$ cat config.mk
export PLATFORM = asap7
export DESIGN_NAME = path_writer
export DESIGN_NICKNAME = d
export VERILOG_FILES = /design/src/rtl/path_writer.sv
export SDC_FILE = /design/constraint.sdc
export NUM_CORES = 1
export LEC_CHECK = 0
export ABC_CLOCK_PERIOD_IN_PS = 420
export BUFFER_PORTS_ARGS = -buffer_cell BUFx4_ASAP7_75t_R
export CORE_UTILIZATION = 55
export CORNER = TC
export DETAILED_ROUTE_END_ITERATION = 8
export PLACE_DENSITY = 0.9
export RECOVER_POWER = 100
export REMOVE_ABC_BUFFERS = 1
export SLEW_MARGIN = 20
export SYNTH_ARGS = -nofsm -noshare
export SYNTH_HDL_FRONTEND = slang
export SYNTH_SLANG_ARGS = --single-unit
$ cat constraint.sdc
# times in ps, capacitances in fF
create_clock -name clk -period 420 [get_ports clk]
set_input_delay 84 -clock clk [delete_from_list [all_inputs] [get_ports clk]]
set_output_delay 84 -clock clk [all_outputs]
set_load 1 [all_outputs]
$ cat src/rtl/path_writer.sv
// path_writer: turns a stream of direction codes into the path memory image
// (moves at 0..len-1, length word at 2^memwidth-1). Optional psum via PATH_SUM_EN.
// Ports: clk, rst (sync, active-high), start, in_valid/in_dir/in_last/in_ready
// stream; en/we/addr/wdata memory write; fin, len, pos, err, full status;
// psum (only with PATH_SUM_EN) running edge-delta sum mod 2^datawidth.
module path_writer #(
  parameter int datawidth = 5,
  parameter int memwidth  = 5
) (
  input  logic                 clk,
  input  logic                 rst,
  input  logic                 start,
  input  logic                 in_valid,
  input  logic [datawidth-1:0] in_dir,
  input  logic                 in_last,
  output logic                 in_ready,
  output logic                 en,
  output logic                 we,
  output logic [memwidth-1:0]  addr,
  output logic [datawidth-1:0] wdata,
  output logic                 fin,
  output logic [memwidth-1:0]  len,
  output logic [3:0]           pos,
  output logic                 err,
  output logic                 full
`ifdef PATH_SUM_EN
  ,
  output logic [datawidth-1:0] psum
`endif
);

  localparam logic [1:0] S_IDLE    = 2'd0;
  localparam logic [1:0] S_COLLECT = 2'd1;
  localparam logic [1:0] S_LEN     = 2'd2;
  localparam logic [1:0] S_DONE    = 2'd3;

  localparam logic [memwidth-1:0] LEN_ADDR = '1;

  localparam logic [datawidth-1:0] D_RIGHT = datawidth'(1);
  localparam logic [datawidth-1:0] D_UP    = datawidth'(2);
  localparam logic [datawidth-1:0] D_LEFT  = datawidth'(3);
  localparam logic [datawidth-1:0] D_DOWN  = datawidth'(4);

  logic [1:0]           state_q, state_d;
  logic [memwidth-1:0]  cnt_q, cnt_d, cnt_inc;
  logic [3:0]           pos_q, pos_d;
  logic                 err_q, err_d;
  logic                 full_q, full_d;
  logic                 we_q, we_d;
  logic [memwidth-1:0]  addr_q, addr_d;
  logic [datawidth-1:0] wdata_q, wdata_d;
  logic                 fin_q, fin_d;
  logic [memwidth-1:0]  len_q, len_d;

  logic       mv_ok;
  logic [3:0] mv_tgt;
  logic       on_l, on_r;

  // Left/right grid columns; row limits are simple range checks.
  assign on_l = (pos_q == 4'd1) || (pos_q == 4'd4) || (pos_q == 4'd7);
  assign on_r = (pos_q == 4'd3) || (pos_q == 4'd6) || (pos_q == 4'd9);

  always_comb begin
    mv_ok  = 1'b0;
    mv_tgt = pos_q;
    unique case (1'b1)
      in_dir == D_RIGHT: begin
        mv_ok  = !on_r;
        mv_tgt = pos_q + 4'd1;
      end
      in_dir == D_UP: begin
        mv_ok  = pos_q > 4'd3;
        mv_tgt = pos_q - 4'd3;
      end
      in_dir == D_LEFT: begin
        mv_ok  = !on_l;
        mv_tgt = pos_q - 4'd1;
      end
      in_dir == D_DOWN: begin
        mv_ok  = pos_q < 4'd7;
        mv_tgt = pos_q + 4'd3;
      end
      default: ;
    endcase
  end

  assign cnt_inc = cnt_q + 1'b1;

`ifdef PATH_SUM_EN
  logic [datawidth-1:0] psum_q, psum_d;

  // Per-edge weights shared with the reader; unlisted edges weigh 0.
  function automatic logic [datawidth-1:0] edge_delta(
    input logic [3:0] f,
    input logic [3:0] t
  );
    int d;
    d = 0;
    case ({f, t})
      8'h52, 8'h54, 8'h12, 8'h14, 8'h32, 8'h74: d = -1;
      8'h56, 8'h58, 8'h36, 8'h78, 8'h96, 8'h98: d = 1;
      8'h23, 8'h47, 8'h63, 8'h87:               d = 2;
      8'h21, 8'h41, 8'h69, 8'h89:               d = -2;
      default:                                  d = 0;
    endcase
    return datawidth'(d);
  endfunction
`endif

  always_comb begin
    state_d = state_q;
    cnt_d   = cnt_q;
    pos_d   = pos_q;
    err_d   = err_q;
    full_d  = full_q;
    we_d    = 1'b0;
    addr_d  = addr_q;
    wdata_d = wdata_q;
    fin_d   = 1'b0;
    len_d   = len_q;
`ifdef PATH_SUM_EN
    psum_d  = psum_q;
`endif
    case (state_q)
      S_IDLE: begin
        if (start) begin
          cnt_d   = '0;
          pos_d   = 4'd5;
          err_d   = 1'b0;
          full_d  = 1'b0;
`ifdef PATH_SUM_EN
          psum_d  = '0;
`endif
          state_d = S_COLLECT;
        end
      end
      S_COLLECT: begin
        if (in_valid) begin
          if (mv_ok) begin
            we_d    = 1'b1;
            addr_d  = cnt_q;
            wdata_d = in_dir;
            cnt_d   = cnt_inc;
            pos_d   = mv_tgt;
`ifdef PATH_SUM_EN
            psum_d  = psum_q + edge_delta(pos_q, mv_tgt);
`endif
          end else begin
            err_d = 1'b1;
          end
          if (in_last) begin
            state_d = S_LEN;
          end else if (mv_ok && cnt_inc == LEN_ADDR) begin
            full_d  = 1'b1;
            state_d = S_LEN;
          end
        end
      end
      S_LEN: begin
        we_d    = 1'b1;
        addr_d  = LEN_ADDR;
        wdata_d = datawidth'(cnt_q);
        len_d   = cnt_q;
        state_d = S_DONE;
      end
      default: begin
        fin_d   = 1'b1;
        state_d = S_IDLE;
      end
    endcase
  end

  always_ff @(posedge clk) begin
    if (rst) begin
      state_q <= S_IDLE;
      cnt_q   <= '0;
      pos_q   <= 4'd5;
      err_q   <= 1'b0;
      full_q  <= 1'b0;
      we_q    <= 1'b0;
      addr_q  <= '0;
      wdata_q <= '0;
      fin_q   <= 1'b0;
      len_q   <= '0;
`ifdef PATH_SUM_EN
      psum_q  <= '0;
`endif
    end else begin
      state_q <= state_d;
      cnt_q   <= cnt_d;
      pos_q   <= pos_d;
      err_q   <= err_d;
      full_q  <= full_d;
      we_q    <= we_d;
      addr_q  <= addr_d;
      wdata_q <= wdata_d;
      fin_q   <= fin_d;
      len_q   <= len_d;
`ifdef PATH_SUM_EN
      psum_q  <= psum_d;
`endif
    end
  end

  assign in_ready = (state_q == S_COLLECT);
  assign we       = we_q;
  assign en       = we_q;
  assign addr     = addr_q;
  assign wdata    = wdata_q;
  assign fin      = fin_q;
  assign len      = len_q;
  assign pos      = pos_q;
  assign err      = err_q;
  assign full     = full_q;
`ifdef PATH_SUM_EN
  assign psum     = psum_q;
`endif

endmodule
# Word-level counts from Yosys, hierarchy flattened
# Cells that the tools add are included.
dict set report word_totals {
  reg_bits 30
  inputBits 10
  word_cells 88
}
dict set report classes {
  addsub 5
  magnitude_cmp 2
  eq_ne 21
  n_mux 33
  n_reduce_logical 17
}
# op n
set ops {}
lappend ops {{5-bit two-way mux} 7}
lappend ops {{5-bit one-hot mux with 2 select lines} 3}
lappend ops {{4-bit one-hot mux with 4 select lines} 1}
lappend ops {{4-bit by 3-bit == test with 1-bit output, second input constant} 3}
lappend ops {{4-bit two-way mux} 3}
lappend ops {{5-bit by 2-bit == test with 1-bit output, second input constant} 2}
lappend ops {{5-bit AND reduction} 2}
lappend ops {{1-bit two-way mux} 9}
lappend ops {{2-bit two-way mux} 4}
lappend ops {{2-bit != test, second input constant} 4}
lappend ops {{4-bit one-hot mux with 2 select lines} 1}
lappend ops {{4-bit AND reduction} 2}
lappend ops {{1-bit one-hot mux with 2 select lines} 3}
lappend ops {{2-bit one-hot mux with 3 select lines} 1}
lappend ops {{3-bit AND reduction} 2}
lappend ops {{5-bit by 1-bit adder with 5-bit output, second input constant} 1}
lappend ops {{5-bit by 1-bit == test with 1-bit output, second input constant} 1}
lappend ops {{5-bit by 3-bit == test with 1-bit output, second input constant} 1}
lappend ops {{5-bit == test, second input constant} 1}
lappend ops {{5-bit by 1-bit != test with 1-bit output, second input constant} 1}
lappend ops {{4-bit by 1-bit adder with 4-bit output, second input constant} 1}
lappend ops {{4-bit by 2-bit adder with 4-bit output, second input constant} 1}
lappend ops {{4-bit by 1-bit == test with 1-bit output, second input constant} 1}
lappend ops {{4-bit by 2-bit == test with 1-bit output, second input constant} 1}
lappend ops {{16 further kinds} 22}

# Logic depth before layout (Yosys ltp)
# Gate-level depths: netlist of run 1.
dict set report logic_depth {
  word_depth 10
  ltp_mapped 8
}

# Worst setup path before layout of run 1
# No wires, ideal clock.
dict set report synth_timing {
  path_kind {input-to-reg}
  from {input in_dir[1]}
  to {register cnt_q[3]}
  setup_time_ps 19.9
  arrival_ps 297.8
  required_time_ps 400.1
  path_slack_ps 102.3
  stages 7
  n_path_buf 1
  cell_sequence {INVx2 -> OR4x1 -> BUFx6f -> OR4x2 -> AOI21x1 -> AND4x1 -> OA31x2}
}
dict set report synth_via {
  elab_chain_cells 4
}
# element line_no
set synth_lines {}
lappend synth_lines {{start, declared} 14} ;# input logic [datawidth-1:0] in_dir,
lappend synth_lines {{5-bit by 3-bit == test with 1-bit output, or another cell as far along} 79} ;# in_dir == D_DOWN: begin
lappend synth_lines {{1-bit one-hot mux with 4 select lines (*)} 66} ;# unique case (1'b1)
lappend synth_lines {{2-bit by 1-bit != test with 1-bit output (no source line) (*)} n/a}
lappend synth_lines {{4-bit AND reduction (no source line) (*)} n/a}
lappend synth_lines {{end signal, assigned} 190} ;# cnt_q <= cnt_d;
lappend synth_lines {{end, declared} 45} ;# logic [memwidth-1:0] cnt_q, cnt_d, cnt_inc;
# Every way passes the cells marked *; elsewhere a longest branch is shown, timed or not.
# A chain may end at the register's enable or synchronous reset.

# Worst setup path after layout of run 1
dict set report layout_timing {
  from {register pos_q[0], in the netlist pos[0]}
  to {register wdata_q[1], in the netlist wdata[1]}
}
dict set report layout_via {
  elab_chain_cells 7
}
# element line_no
set layout_lines {}
lappend layout_lines {{start, declared} 46} ;# logic [3:0] pos_q, pos_d;
lappend layout_lines {{start signal, assigned} 191} ;# pos_q <= pos_d;
lappend layout_lines {{4-bit by 1-bit == test with 1-bit output, or another cell as far along} 60} ;# assign on_l = (pos_q == 4'd1) || (pos_q == 4'd4) || (pos_q == 4'd7);
lappend layout_lines {{1-bit logical OR, on equally long branches (2 in series)} {60, 61}}
lappend layout_lines {{1-bit logical NOT, on equally long branches} {76, 68}}
lappend layout_lines {{1-bit one-hot mux with 4 select lines (*)} 66}
lappend layout_lines {{2-bit by 1-bit != test with 1-bit output (no source line) (*)} n/a}
lappend layout_lines {{3-bit AND reduction (no source line) (*)} n/a}
lappend layout_lines {{end signal, assigned} 196} ;# wdata_q <= wdata_d;
lappend layout_lines {{end, declared} 51} ;# logic [datawidth-1:0] wdata_q, wdata_d;
# Marked as above.

==> impl_metrics.tcl, run 1 <==
set metrics [dict create \
    syn2layout_area_growth_pct 18.1 \
    hold-path-endpoint "err" \
    crit_path_cell_trace "XNOR2x1 > AND4x2 > OR4x2 > AOI21x1 > BUFx2 > AND3x1 > AO221x1" \
    post-cts-setup-buffers 0 \
    grt.total_usage_pct 7.78 \
    path_delay_family "simple AND/OR/NAND/NOR gates" \
    drc 0 \
    clock_path_buffers 2 \
    clk_latency_ps 51 \
    setup_viol 0 \
    r2r_slack_ps 59 \
    hold_start "err" \
    avgSynthCellArea_sq_um 0.124 \
    synth_area_leader_cell "DFFHQNx1" \
    layout-drive-gt1-share_pct 37.6 \
    critPathLaunch "pos[0]" \
    power_density_nw_per_um2 6280 \
    final.period_utilization_pct 85.9 \
    syn_inst 204 \
    reg2reg_depth 7 \
    cts_tree "built" \
    slowest_stage "DFFHQNx1" \
    die-width_um 8.79 \
    status "complete, no violations" \
    drv_slew 0 \
    routedWlPerCell_um 1.63 \
    crit_arrival_ps 403 \
    cts-root-buf "BUFx2" \
    yosysWarnings 1 \
    synthTopCellsByCount "34 x INVx1, 30 x DFFHQNx1, 15 x OR3x1" \
    path_clk_slew_ps 31 \
    worst_slew_pin_slew_ps 128 \
    m3WireLength_um 226 \
    hp-class "register to register" \
    r2r-start "pos[0]" \
    final_cell_area_sq_um 29.9 \
    die-area_sq_um 77.2 \
    finClkSkew_ps 4.78 \
    fin_crit_ps 361 \
    wl_m2_um 176 \
    ys_seq_elements 30 \
    crit_path_end_kind "register" \
    die_y_um 8.79 \
    drtIter0Drc 32 \
    critPathBufInv 1 \
    nNetsFinal 247 \
    fin_setup_tns_ps 0 \
    drt_pre_antenna_iters 2 \
    cts_buffers 5 \
    rsz0062_at_grt "false" \
    synth_top_area_share_pct 34.5 \
    rows 24 \
    yosysMostFrequentCell "INVx1" \
    p_leak_uw 0.0300 \
    ctsHtreeMaxLevel 2 \
    slew_headroom_pct 60.0 \
    postLayoutSetupSlackWorst_ps 59.1 \
    grt_pass1_wl_um 776 \
    pre_cts_ws_ps 57.6 \
    gp_congestion 0.493 \
    place_area_sq_um 29.2 \
    finalWirelength_um 464 \
    worstPathMaxFanout 12 \
    ir_worst_vdd_v 0.00143 \
    grt_max_degree 22 \
    reg2reg_to "wdata[1]" \
    ant_nets 0 \
    num_io_pins 35 \
    antennaDiodeCount 0 \
    seq_area_frac_synth_pct 34.5 \
    grt_pass1_vias 1767 \
    synth_ff_type "DFFHQNx1" \
    crit_type "register to register" \
    core_sq_um 43.7 \
    design_power_total_uw 188 \
    drv_cap 0 \
    vias_per_cell 6.69 \
    cts.sinks 30 \
    max_freq_mhz 2770 \
    worst_setup_path_start_kind "register" \
    m4_length_um 49 \
    synth_area_sq_um 25.3 \
    synth_area_leaders "DFFHQNx1 35%, INVx1 5.9%, OR3x1 5.2%" \
    overflow 0 \
    max_stage_delay_ps 93 \
    final_hold_viol_count 0 \
    synth-async-reset-ratio_pct 0 \
    dp_hpwl_um 354 \
    synth_cell_types 40 \
    ctsResizeCount 0 \
    io_buffers 34 \
    required_ps 462 \
    start_util_pct 57.9 \
    whs_ps 52.6 \
    vias 1906 \
    holdPathStages 1 \
    cts_hold_buf 0 \
]
state kept, by name (all words and copies together) (netlist names), 2 cells and up:
signal / count
addr: 5
cnt_q: 5
len: 5
pos: 4
state_q: 2
wdata: 5
power breakdown:
group          total (uW)  switching [uW]  leakage, uW  internal, uW
logic                38.3            19.7       0.0226          18.6
clock network        57.6            29.0     0.000853          28.6
registers            91.9            2.07      0.00659          89.8
area by class of cell:
| cell class | count | area [sq um] |
|---|---|---|
| clock buffers | 8 | 0.758 |
| fillers | 239 | 13.8 |
| inverters | 38 | 1.71 |
| multi-input cells | 122 | 13.4 |
| flip-flops and latches | 30 | 8.75 |
| well taps | 48 | 1.40 |
| repair buffers | 39 | 3.88 |
cell families (layout without fill, tap and decap cells):
kind of cell	count (synthesis)	after routing	synth area share (%)
AND/OR/NAND/NOR	64	64	23.7
buffers and inverters	52	85	12.4
AO/OA/AOI/OAI	50	50	24.2
flip-flops	30	30	34.5
XOR/XNOR	6	6	3.86
adder cells (fa/ha/maj)	2	2	1.32
worst max-delay path by stage:
stage               end  cells after the start  slack [ps]
5_1_grt        wdata[1]                      7          48
2_1_floorplan  cnt_q[3]                      6          71
6_report       wdata[1]                      7          59
4_1_cts        wdata[1]                      7          66
3_3_place_gp   wdata[1]                      8          59
3_5_place_dp   wdata[1]                      8          58
cells in the final DEF (no fill, tap or decap), drive strengths merged, types with 5 or more instances in the layout:
cell	n
AOI21	10
AND2	8
DFFHQN	30
AO21	11
NOR2	10
INV	38
XNOR2	5
NAND2	7
OA211	10
OR3	15
BUF	47
AND3	10
routing by layer:
metal	global-route usage, %	part of all wire [%]
M5	2.24	2.6
M3	15.9	49
M7	0	0
M6	0	0
M2	16.5	38
M4	3.06	11
through the flow:
step	utilization [%]	std cells
floorplan	-	190
global placement	66.8	277
detailed placement	66.8	277
CTS	68.6	285
global route	68.4	285
finish	68.4	285
Power figures use the tool's default switching activity.
==> run 2: changes to the inputs <==
--- a/config.mk
+++ b/config.mk
@@ -10,8 +10,8 @@
 export CORE_UTILIZATION = 55
 export CORNER = TC
 export DETAILED_ROUTE_END_ITERATION = 8
+export GPL_TIMING_DRIVEN = 0
 export PLACE_DENSITY = 0.9
-export RECOVER_POWER = 100
 export REMOVE_ABC_BUFFERS = 1
 export SLEW_MARGIN = 20
 export SYNTH_ARGS = -nofsm -noshare
==> impl_metrics.tcl, run 2 (synthesized netlist as in run 1, its figures left out) <==
set metrics [dict create \
    finClkSkew_ps 3.92 \
    nNetsFinal 242 \
    syn2layout_area_growth_pct 16.6 \
    cp-endpoint "cnt_q[3]" \
    p_leak_uw 0.0294 \
    hp-class "register to register" \
    clock_path_buffers 2 \
    slowest_stage "DFFHQNx1" \
    worstPathMaxFanout 19 \
    crit_arrival_ps 408 \
    layout_common_cells "34 x INVx1, 34 x BUFx4, 30 x DFFHQNx1" \
    core_sq_um 43.7 \
    status "complete, no violations" \
    fin_setup_tns_ps 0 \
    wl_m2_um 167 \
    reg2reg_depth 6 \
    drv_slew 0 \
    rsz0062_at_grt "false" \
    cts.sinks 30 \
    r2r-start "pos[0]" \
    design_power_total_uw 185 \
    drv_cap 0 \
    ant_nets 0 \
    cts_hold_buf 0 \
    reg2reg_to "cnt_q[3]" \
    vias 1824 \
    fin_crit_ps 369 \
    dp_hpwl_um 328 \
    setup_viol 0 \
    post-cts-setup-buffers 0 \
    final_hold_viol_count 0 \
    layout-drive-gt1-share_pct 37.1 \
    die-width_um 8.79 \
    gp_congestion 0.487 \
    power_density_nw_per_um2 6280 \
    overflow 0 \
    path_clk_slew_ps 28 \
    worst_slew_pin_slew_ps 136 \
    r2r_slack_ps 51 \
    cts_buffers 5 \
    die-area_sq_um 77.2 \
    critPathLaunch "pos[0]" \
    grt_pass1_vias 1728 \
    finalWirelength_um 435 \
    m3WireLength_um 214 \
    num_io_pins 35 \
    final.period_utilization_pct 87.8 \
    crit_path_cell_trace "XNOR2x1 > AND4x2 > OR4x2 > AOI21x1 > AND4x1 > OA31x2" \
    routedWlPerCell_um 1.55 \
    grt_max_degree 22 \
    multi_input_area_sq_um 13.4 \
    die_y_um 8.79 \
    seqCellArea_sq_um 8.75 \
    m4_length_um 43 \
    grt.total_usage_pct 7.61 \
    ctsHtreeMaxLevel 2 \
    drc 0 \
    drtIter0Drc 45 \
    ir_worst_vdd_v 0.00162 \
    whs_ps 53.5 \
    cts_tree "built" \
    start_util_pct 57.9 \
    clk_latency_ps 50 \
    required_ps 459 \
    antennaDiodeCount 0 \
    cts-root-buf "BUFx2" \
    worst_setup_path_start_kind "register" \
    drt_pre_antenna_iters 4 \
    max_stage_delay_ps 93 \
    io_buffers 34 \
    vias_per_cell 6.51 \
    slew_headroom_pct 57.4 \
    crit_path_end_kind "register" \
    rows 24 \
    max_freq_mhz 2710 \
    grt_pass1_wl_um 758 \
    ctsResizeCount 0 \
    nFillCells 227 \
    crit_type "register to register" \
]
## run 2: cell types whose count changed in the layout (fill, tap and decap cells not counted)
cell   change
BUFx3      -3
BUFx2      -2
INVx1      -2
INVx2      +2
## run 2: layout make-up
class | count | area share [%]
inverters | 38 | 5.87
multi-input cells | 122 | 45.5
flip-flops and latches | 30 | 29.6
well taps | 48 | 4.74
clock buffers | 8 | 2.57
repair buffers | 34 | 11.7
## run 2: power by group
group          total [uW]  internal (uW)  switching (uW)
Sequential           93.4           89.8            3.58
Clock                57.0           28.6            28.3
Combinational        35.1           17.5            17.6
## run 2: worst max-delay path: cells and delay by family (launching register included)
family	cells	cell delay (ps)
compound gates	2	96
xor+xnor	1	39
flops	1	93
simple gates	3	125
## run 2: layer usage
layer | part of all wire (%) | vias to the layer above | track usage (%)
M7 | 0 | - | 0
M6 | 0 | 0 | 0
M5 | 2.1 | 0 | 1.74
M4 | 9.9 | 18 | 3.11
M3 | 49 | 118 | 15.3
M2 | 38 | 945 | 16.7
M1 | - | 743 | -
## run 2: through the flow
| step | cells | utilization [%] | setup slack, ps | cell area [sq um] |
|---|---|---|---|---|
| after floorplan | 190 | - | 71.2 | 23.9 |
| after global placement | 272 | 65.8 | 20.9 | 28.8 |
| after detailed placement | 272 | 65.8 | 20.4 | 28.8 |
| after CTS | 280 | 67.6 | 54.2 | 29.6 |
| after global routing | 280 | 67.6 | 38.7 | 29.6 |
| final | 280 | 67.6 | 51.1 | 29.6 |
## run 2: worst min path at each step
stage | start | endpoint | slack [ps] | depth (start not counted)
finish | full | full | 53 | 1
CTS | full | full | 54 | 1
global route | err | err | 56 | 1
detailed placement | full | full | 54 | 1
global placement | err | err | 53 | 1
floorplan | err | err | 52 | 1
